## config.mk

```make
export PLATFORM = asap7
export DESIGN_NAME = cpu_controller
export DESIGN_NICKNAME = d
export VERILOG_FILES = /design/src/rtl/cpu_controller.sv
export SDC_FILE = /design/constraint.sdc
export NUM_CORES = 1
export LEC_CHECK = 0
export ABC_AREA = 1
export BUFFER_PORTS_ARGS = -buffer_cell BUFx2_ASAP7_75t_R
export CORE_AREA = 1 1 5.1 5.3
export CORNER = TC
export DETAILED_ROUTE_END_ITERATION = 8
export DIE_AREA = 0 0 6.1 6.3
export HOLD_SLACK_MARGIN = 12.0
export PLACE_DENSITY = 0.7
export RECOVER_POWER = 100
export SLEW_MARGIN = 10
export SYNTH_ARGS = -nofsm -noshare
export SYNTH_HDL_FRONTEND = slang
export SYNTH_SLANG_ARGS = --single-unit
```

## constraint.sdc

```tcl
# times in ps, capacitances in fF
create_clock -name clk -period 180 [get_ports clk]
set_clock_uncertainty 15 [all_clocks]
set_input_delay 9 -clock clk [delete_from_list [all_inputs] [get_ports clk]]
set_output_delay 9 -clock clk [all_outputs]
set_load 0.5 [all_outputs]
```

## src/rtl/cpu_controller.sv

```systemverilog
// Eight-phase instruction sequencer for the 8-bit CPU.
// Steps fetch/execute phases and decodes control strobes per opcode.
module cpu_controller (
  input  logic       clk,
  input  logic       rst,
  input  logic [2:0] opcode,
  input  logic       zero,
  output logic       sel,
  output logic       rd,
  output logic       ld_ir,
  output logic       inc_pc,
  output logic       ld_pc,
  output logic       ld_ac,
  output logic       wr,
  output logic       data_e,
  output logic       halt,
  output logic [2:0] phase
);

  typedef enum logic [2:0] {
    INST_ADDR  = 3'd0,
    INST_FETCH = 3'd1,
    INST_LOAD  = 3'd2,
    IDLE       = 3'd3,
    OP_ADDR    = 3'd4,
    OP_FETCH   = 3'd5,
    ALU_OP     = 3'd6,
    STORE      = 3'd7
  } phase_t;

  localparam logic [2:0] OPC_HLT = 3'b000;
  localparam logic [2:0] OPC_SKZ = 3'b001;
  localparam logic [2:0] OPC_ADD = 3'b010;
  localparam logic [2:0] OPC_AND = 3'b011;
  localparam logic [2:0] OPC_XOR = 3'b100;
  localparam logic [2:0] OPC_LDA = 3'b101;
  localparam logic [2:0] OPC_STO = 3'b110;
  localparam logic [2:0] OPC_JMP = 3'b111;

  phase_t ph;
  logic   halted;

  logic is_hlt;
  logic is_skz;
  logic is_sto;
  logic is_jmp;
  logic is_alu;

  assign is_hlt = (opcode == OPC_HLT);
  assign is_skz = (opcode == OPC_SKZ);
  assign is_sto = (opcode == OPC_STO);
  assign is_jmp = (opcode == OPC_JMP);
  assign is_alu = (opcode == OPC_ADD) ||
                  (opcode == OPC_AND) ||
                  (opcode == OPC_XOR) ||
                  (opcode == OPC_LDA);

  // Once halted, the counter parks at OP_ADDR until reset.
  always_ff @(posedge clk or posedge rst) begin
    if (rst) begin
      ph     <= INST_ADDR;
      halted <= 1'b0;
    end else if (!halted) begin
      if (ph == OP_ADDR && is_hlt) begin
        halted <= 1'b1;
      end else begin
        ph <= phase_t'(ph + 3'd1);
      end
    end
  end

  always_comb begin
    sel    = 1'b0;
    rd     = 1'b0;
    ld_ir  = 1'b0;
    inc_pc = 1'b0;
    ld_pc  = 1'b0;
    ld_ac  = 1'b0;
    wr     = 1'b0;
    data_e = 1'b0;
    halt   = 1'b0;
    if (halted) begin
      halt = 1'b1;
    end else begin
      unique case (ph)
        INST_ADDR: begin
          sel = 1'b1;
        end
        INST_FETCH: begin
          sel = 1'b1;
          rd  = 1'b1;
        end
        INST_LOAD, IDLE: begin
          sel   = 1'b1;
          rd    = 1'b1;
          ld_ir = 1'b1;
        end
        OP_ADDR: begin
          inc_pc = 1'b1;
          halt   = is_hlt;
        end
        OP_FETCH: begin
          rd = is_alu;
        end
        ALU_OP: begin
          rd     = is_alu;
          inc_pc = is_skz & zero;
          ld_pc  = is_jmp;
          data_e = is_sto;
        end
        STORE: begin
          // PC block resolves ld_pc over inc_pc for JMP.
          rd     = is_alu;
          ld_ac  = is_alu;
          inc_pc = is_jmp;
          ld_pc  = is_jmp;
          wr     = is_sto;
          data_e = is_sto;
        end
        default: ;
      endcase
    end
  end

  assign phase = ph;

endmodule

```

# Word level (Yosys, flattened, before mapping)
# Cells that the tools add are included.
totals:
  regBits: 4
  input_bits: 6
  out_inout_bits: 12
  wordCells: 52
op_classes:
  add_sub_neg: 1
  n_eq_ne: 14
  n_mux: 20
  bitwise_logic: 3
  reduce_logical: 12
ops:
  columns: ["op", "n"]
  rows:
  - ["equality test 3 bit, second input constant", 8]
  - ["2-to-1 mux 1 bit", 18]
  - ["equality test 3 x 2 -> 1 bit, second input constant", 4]
  - ["equality test 3 x 1 -> 1 bit, second input constant", 2]
  - ["zero test 3 bit", 2]
  - ["OR reduction 3 bit", 2]
  - ["OR reduction 2 bit", 2]
  - ["OR reduction 4 bit", 1]
  - ["adder 3 x 1 -> 3 bit, second input constant", 1]
  - ["logical OR 1 bit", 3]
  - ["case mux 1 bit (3 select lines)", 1]
  - ["inverter 1 bit", 2]
  - ["case mux 1 bit (2 select lines)", 1]
  - ["AND reduction 2 bit", 1]
  - ["AND 1 bit", 1]
  - ["logical AND 1 bit", 1]

# Depth between registers and ports, before layout
# Gate-level depths: netlist of the first run.
logic_depth:
  ltp_word: 6
  mapped_depth: 5
  ltp_nobuf: 4

# Least setup slack after synthesis of the first run
# OpenSTA, ideal clock, no wires.
synth_path:
  kind: "register to register"
  from: "register ph[1] (netlist: phase[1])"
  to: "register ph[0] (netlist: phase[0])"
  setup_ps: 24.6
  t_arrival_ps: 168.9
  required_time_ps: 140.4
  path_slack_ps: -28.4
  path_stages_with_launch: 5
  period_less_slack_ps: 208.4
  path_cell_list: "DFFASRHQNx1 > NAND2x2 > NOR2x2 > AOI21x1 > XOR2x1"
synth_via:
  elab_chain_cells: 4
synth_rtl:
  columns: ["item", "line", "text"]
  rows:
  - ["from (decl)", "40", "phase_t ph;"]
  - ["from (signal assigned)", "67", "ph <= phase_t'(ph + 3'd1);"]
  - ["equality test 3 bit", "64", "if (ph == OP_ADDR && is_hlt) begin"]
  - ["logical AND 1 bit", "64", null]
  - ["inverter 1 bit (no source line)", null, null]
  - ["AND reduction 2 bit (no source line)", null, null]
# Every way passes these cells.
# A chain may end at the register's enable or synchronous reset.

# Worst setup path after layout of the first run
layout_path:
  from: "register ph[1] (netlist: phase[1])"
  to: "output port halt"
layout_via:
  elab_chain_cells: 3
layout_rtl:
  columns: ["item", "line", "text"]
  rows:
  - ["equality test 3 bit", "85", "unique case (ph)"]
  - ["2-to-1 mux 1 bit", "85", null]
  - ["2-to-1 mux 1 bit", "82", "if (halted) begin"]
  - ["to (decl)", "16", "output logic halt,"]
# Every way passes these cells.

==> results.md, run 1 <==
Timing:
- Setup violations remaining at the end of the flow were counted as 15.
- Headroom to the max-slew limit came out at 82.01%.
- The transition time at the pin with the least slew margin is 57.58 ps.
- The clock period minus worst slack is 227.2 ps.
- The final setup slack of the worst path is -47.23 ps.
- The final hold violation count is 0.
- The number of max-slew violations in the final report is 0.
- For this run, the top clock speed supported by timing is ~4400 MHz.
- Setup repair after global routing could not meet its margin everywhere.
- The worst path uses 126.2% of the clock period.

Routing:
- The routed length on M2 is roughly 38 µm.
- Summed over all layers, the routed wires come to 122 µm.
- The number of design rule violations left after detail routing is 0.
- The overall via count from detail_route is just over 500.
- The count of antenna-violating nets left after detailed routing is 0.
- The count of TritonRoute iterations in the first routing pass is 3.
- The number of DRC markers in iteration 0 is 18.
- The detailed-route wire length per cell is slightly above 1 µm.
- The sum of M4 wire segment lengths after detailed routing is 13 µm.
- The average vias per placed instance is ~4.3.
- Detailed routing placed a total of around 62 µm of wire on M3.

Floorplanning:
- The initial utilization of the core area, before any placement, comes to roughly 34%.
- The count of standard-cell rows is 15.
- The y dimension of the die is ~6.3 µm.
- In this run the horizontal extent of the chip is approximately 6.1 µm.
- The die covers 38.43 µm².
- The area of the placeable core is roughly 16 µm².
- The top-level port count is 18.

Setup path:
- The most prevalent standard cell on the critical path is BUFx3.
- The gate family responsible for the most delay along the worst path is flip-flops.
- For this run, the slowest stage of the critical path takes between 60 and 70 ps.
- The kind of critical path is flop to output port.
- The worst setup path is captured at an output port.
- The highest fanout seen on the critical path is 2.
- The cell type of the slowest stage on the worst timing path is DFFASRHQNx1.
- The endpoint arrival time on the critical path is ~200 ps.
- STA puts the critical path data required time at 156 ps.
- The critical path startpoint category is a flop.
- Together, buffers and inverters on the worst path number 3.
- The critical path goes through BUFx3 > NAND2x2 > NOR2x2 > AOI21x1 > INVx1 > BUFx3.

Global route:
- The wire length of the first global-routing pass is approximately 210 µm.
- The number of global-route vias before repair came to between 500 and 600.
- The maximum number of pins on one net before global-route repair is 9.
- The overall routing resource usage is under 10%.
- The sum of overflow across all layers after global routing is 0.

Power:
- For this design the static power due to leakage is 8.808 nW.
- The maximum VDD drop is 8341 µV.
- For this design the ratio of total power to cell area is about 36000 nW/µm².
- The overall power consumption is 366.0 µW.

Synthesis:
- The dominant register cell in the synthesized netlist is DFFASRHQNx1.
- The yosys synthesis warning count is 1.
- In this run the cell area of the synthesized design comes to approximately 5.5 µm².
- After synthesis, the largest area contributor takes up between 20% and 30% of total cell area.
- After synthesis, the netlist uses 19 different library cells.
- The number of synthesized register bits is 4.
- The gate count of the mapped netlist is 45.
- By area the synthesized netlist is led by DFFASRHQNx1 (28%), AOI21x1 (11%), AND3x1 (7.9%).
- After synthesis, flip-flops and latches occupy roughly 28% of the total area.
- The mean instance size in the synthesized netlist is ~0.12 µm².
- The share of flip-flops with an asynchronous set or reset is between 90% and 100%.
- The largest total area in the synthesized netlist belongs to DFFASRHQNx1.
- By count the netlist is led by AND3x1 (5), AOI21x1 (5), INVx1 (5).

Final layout:
- The post-route netlist has 61.80% of its cells at a drive strength greater than 1.
- At the end of the flow, the number of nets in the layout was 97.
- The area taken by flip-flops and latches is roughly 1.5 µm².
- The number of antenna diodes in the final layout is 0.
- The filler cells instantiated in the layout total 83.
- The multi-input combinational cells in the finished layout cover a total of 3.412 µm².
- Compared with the post-synthesis result, the final layout area differs by 83.61%.
- Summing all non-filler instances in the final layout gives an area of a little over 10 µm².

Place:
- The placed wire-length estimate after detailed placement is between 90 and 100 µm.
- At the end of routability-driven placement, the weighted congestion stood at around 0.47.
- The port buffer count is 17.
- The placed instances occupy a cell area of around 8.4 µm².

Job:
- The tool flagged a number of max-cap violations equal to 0.

Outcome:
- The final reports fail on setup timing.
- The run finished, with violations left.

Clock tree:
- In this run the clock root is driven by a BUFx2.
- In this run the number of H-tree levels came out at 1.
- Clock latency on the worst-skew pair, taken at its later pin, is 35 ps.
- After clock tree synthesis, the clock-pin slew on the worst setup and hold paths is approximately 9.3 ps.
- The TritonCTS clock tree is done.
- Counting along the longest clock path gives a buffer depth of 2.
- Counting every sink on the clock net gives 4.
- Clock tree synthesis inserted a total of 3 buffers.

Min path:
- The tightest min-delay check is of the input pin to async pin type.
-- report_power, final --
group | total (mW) | leakage, nW | switching, mW | internal [mW]
sequential | 0.0617 | 0.734 | 0.0130 | 0.0486
combinational | 0.277 | 7.87 | 0.120 | 0.157
clock | 0.0269 | 0.205 | 0.0102 | 0.0167
-- metrics by stage --
| stage | setup TNS [ps] | setup WS [ps] | hold slack [ps] | instances | utilization, % |
|---|---|---|---|---|---|
| 4_1_cts | -453.7 | -45.39 | 22.22 | 118 | 60.00 |
| 6_report | -476.7 | -47.23 | 25.77 | 119 | 61.69 |
| 5_1_grt | -550.7 | -52.20 | 27.50 | 119 | 61.69 |
| 2_1_floorplan | -38.75 | -25.66 | -18.55 | 48 | - |
| 3_3_place_gp | -133.6 | -22.15 | -0.5511 | 103 | 51.02 |
| 3_5_place_dp | -175.9 | -25.37 | -0.03830 | 103 | 51.02 |
-- cells in the final DEF (no fill, tap or decap) --
cell type	instances
INVx2	1
XOR2x2	1
BUFx2	15
AND3x1	5
NAND2x1	2
INVx3	2
AND4x1	2
NOR2x1	4
BUFx3	25
NAND2x2	2
OAI21x1	1
AND2x4	2
TIEHIx1	4
BUFx6f	3
XOR2x1	1
AOI21x1	5
NOR2x2	2
NOR3x1	1
DFFASRHQNx1	4
INVx1	5
AND2x2	2
-- what timing repair did --
| action | in CTS | in global routing |
|---|---|---|
| setup buffers | 7 | 1 |
| hold buffers | 6 | 0 |
| endpoints found under the hold margin | 5 | 0 |
| pin swaps | 7 | 1 |
| setup endpoints to repair | 15 | 15 |
| gates resized for setup | 14 | 4 |
-- sequential cells by signal, summed over array words and instances (netlist names) --
register,cells
phase,3
halted,1
-- worst reg2reg max path: cells and delay by family, from the launching register on --
kind / cells / stage delay [ps]
AO/OA/AOI/OAI: 2 / 28
flip-flops: 1 / 59
AND/OR/NAND/NOR: 2 / 25
buffers and inverters: 3 / 65
-- area by class of cell --
cell class	count	share of cell area, %
inverter	8	4.179
sequential	4	14.99
multi-input combinational	30	33.72
clock buffer	3	2.161
tie	4	1.729
tap	30	8.646
timing repair buffer	40	34.58
-- path summary, 6_finish.rpt --
| path | cells past startpoint | to | slack [ps] | from |
|---|---|---|---|---|
| worst max-delay path | 6 | halt | -47 | phase[1] |
| worst min-delay path | 6 | phase[2] | 26 | rst |
| worst max register to register | 7 | phase[2] | -32 | phase[1] |
| worst min register to register | 3 | halted | 67 | halted |
| max in group asynchronous | 6 | phase[0] | 107 | rst |
| min in group clk | 5 | halted | 27 | opcode[0] |
-- kinds of logic after synthesis --
group / count (synthesis) / share of synthesized area, %
flops: 4 / 27.51
buf+inv: 10 / 11.90
compound gates: 6 / 12.70
other cells: 1 / 0.7937
xor+xnor: 2 / 6.085
simple gates: 22 / 41.01
-- metal layers --
metal | up-vias | share of wire, % | GRT usage (%)
M4 | 8 | 11 | 1.950
M5 | 0 | 5.7 | 3.047
M7 | - | 0 | 0
M3 | 22 | 51 | 9.439
M2 | 256 | 31 | 7.510
M1 | 223 | - | -
M6 | 0 | 0 | 0
No activity file was read; power rests on OpenSTA's default activity.
==> run 2, diff against run 1 <==
- CELL_PAD_IN_SITES_DETAIL_PLACEMENT: unset -> 2
- CELL_PAD_IN_SITES_GLOBAL_PLACEMENT: unset -> 2
- CORE_AREA: 1 1 5.1 5.3 -> unset
- CORE_ASPECT_RATIO: unset -> 1.2
- CORE_MARGIN: unset -> 1
- CORE_UTILIZATION: unset -> 24
- DIE_AREA: 0 0 6.1 6.3 -> unset
- PLACE_DENSITY: 0.7 -> 0.8
==> results.md, run 2 (synthesis gave the netlist of run 1 again) <==
Outcome:
- The flow ran to the end, but the final reports show violations.
- The final reports fail on setup timing.

Global route:
- The number of global-route vias before repair is 644.
- The sum of overflow across all layers after global routing is 0.
- Entering global routing, the biggest net connects 9 pins.
- In the global route stage, overall resource usage came out at 5.086%.
- The first global-routing pass estimated 285 µm of wire.

Setup path:
- Setup slack on the worst reg-to-reg path comes out at -39 ps.
- The highest fanout seen on the critical path is 2.
- Counting cells, the worst reg-to-reg path comes to 6.
- The critical path capture point is rd.
- The timing startpoint of the critical path is phase[1].
- For the worst setup path, the data required time is 156 ps.
- STA classifies the critical path endpoint as an output port.
- The worst register-to-register path ends at phase[2].
- The setup path with the least slack is of type flop to output port.
- The critical path startpoint category is a flop.
- Data arrives at the worst endpoint at 203 ps.
- The worst register-to-register path begins at phase[2].

Routing:
- The routed layout has ~580 vias.
- The average vias per placed instance is between 4 and 5.
- The detail route stage leaves a number of antenna-violating nets equal to 0.
- The routed design uses ~8 µm of M4 wire.
- The number of design rule violations left after detail routing is 0.
- The number of DRC markers in iteration 0 is 13.
- After detailed routing, the average wire length per cell comes to approximately 1.3 µm.
- The total length of routed wires is 176 µm.
- The first TritonRoute pass finished after 2 iterations.
- The routed length on M2 is ~57 µm.
- The detailed-routed wire length on M3 is ~100 µm.

Final layout:
- The finished layout holds approximately 130 standard cells, fillers aside.
- The layout has around 170 filler cells.
- The final core utilization is between 50% and 60%.
- The register with the most flip-flops in the layout has 3 of them.
- Leaving out fill and tap cells, the most frequent cell in the layout is BUFx3.
- The number of antenna diodes in the final layout is 0.
- The layout overhead on the synthesized area is 101.3%.
- In the layout the commonest cells are BUFx3 (28), BUFx2 (15), BUFx6f (6).
- The final design instance area without fill is approximately 11 µm².
- The fraction of layout instances using a drive strength above 1 is 66.32%.
- For this run, the post-layout net count is about 100.

Floorplanning:
- The area of the placeable core is 22.16 µm².
- The y dimension of the die is just over 7 µm.
- Measured along the x axis, the die boundary spans between 6 and 7 µm.
- The initial utilization of the core area, before any placement, comes to between 20% and 30%.
- The count of standard-cell rows is 19.
- The die footprint is around 46 µm².
- 18 I/O pins were placed.

Power:
- In this run the power density over the cells is ~38000 nW/µm².
- The fraction of power consumed by combinational cells is about four fifths.
- The cell-internal power is around 260 µW.
- The clock network burns between 6 and 7% of the power.
- Sequential cells burn between 10 and 15% of the power.
- In this run the static leakage power is approximately 10 nW.
- IR analysis of the VDD net gives a maximum drop of between 9000 and 10000 µV.
- The analysis attributes to net switching a power of about 160 µW.
- The switching portion of total power is between 30% and 40%.

Timing:
- The worst-case headroom to the max-slew limit is 84.32%.
- The final hold violation count is 0.
- For the pin with the worst max-slew slack, the measured transition is 50.18 ps.
- The clock period minus worst slack is around 230 ps.
- The final setup slack of the worst path is -46.95 ps.
- The number of max-slew violations in the final report is 0.
- For this run, the top clock speed supported by timing is approximately 4400 MHz.
- Setup repair after global routing could not meet its margin everywhere.
- In the finished design, the share of the clock period the worst path needs comes to 126.1%.
- Setup violations remaining at the end of the flow were counted as 16.

Clock tree:
- The root buffer cell chosen for the clock tree is BUFx2.
- In this run the number of H-tree levels came out at 1.
- Clock latency on the worst-skew pair, taken at its later pin, is 35 ps.
- The clock transition at the registers of the reported paths is 10 ps.
- In this run the deepest clock path goes through 2 buffers.
- Buffers inserted during clock tree synthesis total 3.
- The clock sink count is 4.
- The TritonCTS clock tree is done.

Place:
- The final RePlAce weighted congestion is roughly 0.46.
- Once detailed placement completed, the half-perimeter wirelength came to between 100 and 150 µm.
- The placed instances occupy a cell area of between 8 and 9 µm².
- During placement, the flow inserted port buffers numbering 17.
- The post-placement cell count is around 110.

Min path:
- The min-delay analysis places its worst path in the category input pin to flop.

Job:
- The tool flagged a number of max-cap violations equal to 0.
==> run 2: cell type report <==
type                            count  area [µm²]  area share (%)
Timing Repair Buffer               46       4.199           37.84
Clock buffer                        3      0.2187           1.971
Inverter                            8      0.4666           4.205
Tie cell                            4      0.1750           1.577
Multi-Input combinational cell     30       3.412           30.75
Sequential cell                     4       1.516           13.67
Tap cell                           38       1.108           9.987
==> run 2: worst min path at each step <==
stage / endpoint / startpoint / slack, ps / cells past startpoint
6_report: halted / opcode[0] / 21 / 5
5_1_grt: halted / opcode[0] / 26 / 5
4_1_cts: halted / opcode[0] / 21 / 5
3_5_place_dp: phase[2] / rst / 0.05 / 2
3_3_place_gp: phase[2] / rst / -0.01 / 2
2_1_floorplan: halted / rst / -19 / 1
==> run 2: power groups by stage <==
stage	combinational (mW)	sequential (mW)	clock (mW)
floorplan	0.132	0.0658	0
global placement	0.212	0.0660	0
detailed placement	0.216	0.0665	0
CTS	0.305	0.0598	0.0274
global route	0.348	0.0616	0.0279
finish	0.334	0.0601	0.0270
==> run 2: routing by layer <==
metal  track usage [%]  share of wire (%)  vias to the layer above
M7                   0                  0                        -
M6                   0                  0                        0
M5               3.143                5.7                        0
M4              0.8945                4.5                       13
M3               12.31                 57                       27
M2               8.300                 32                      308
M1                   -                  -                      235
==> run 2: through the flow <==
stage / TNS [ps] / hold WS [ps] / setup slack [ps] / total power, mW
2_1_floorplan: -38.75 / -18.55 / -25.66 / 0.1983
3_3_place_gp: -122.8 / -0.01062 / -25.38 / 0.2778
3_5_place_dp: -153.9 / 0.05112 / -27.45 / 0.2825
4_1_cts: -466.7 / 21.17 / -47.00 / 0.3926
5_1_grt: -609.1 / 26.27 / -52.93 / 0.4379
6_report: -508.5 / 21.09 / -46.95 / 0.4209
==> run 2: worst max-delay path: stages (launching register included) <==
cell and delay [ps]:
DFFASRHQNx1 60, BUFx3 27, NAND2x2 17, BUFx3 22, NAND2x2 10, AOI21x1 14
BUFx3 18
==> run 2: timing repair <==
| item | 4_1_cts | 5_1_grt |
|---|---|---|
| hold endpoints to repair | 5 | 0 |
| hold buffers | 6 | 0 |
| setup buffers | 10 | 3 |
| pin swaps | 4 | 5 |
| endpoints found under the setup margin | 14 | 16 |
| gates resized for setup | 21 | 5 |
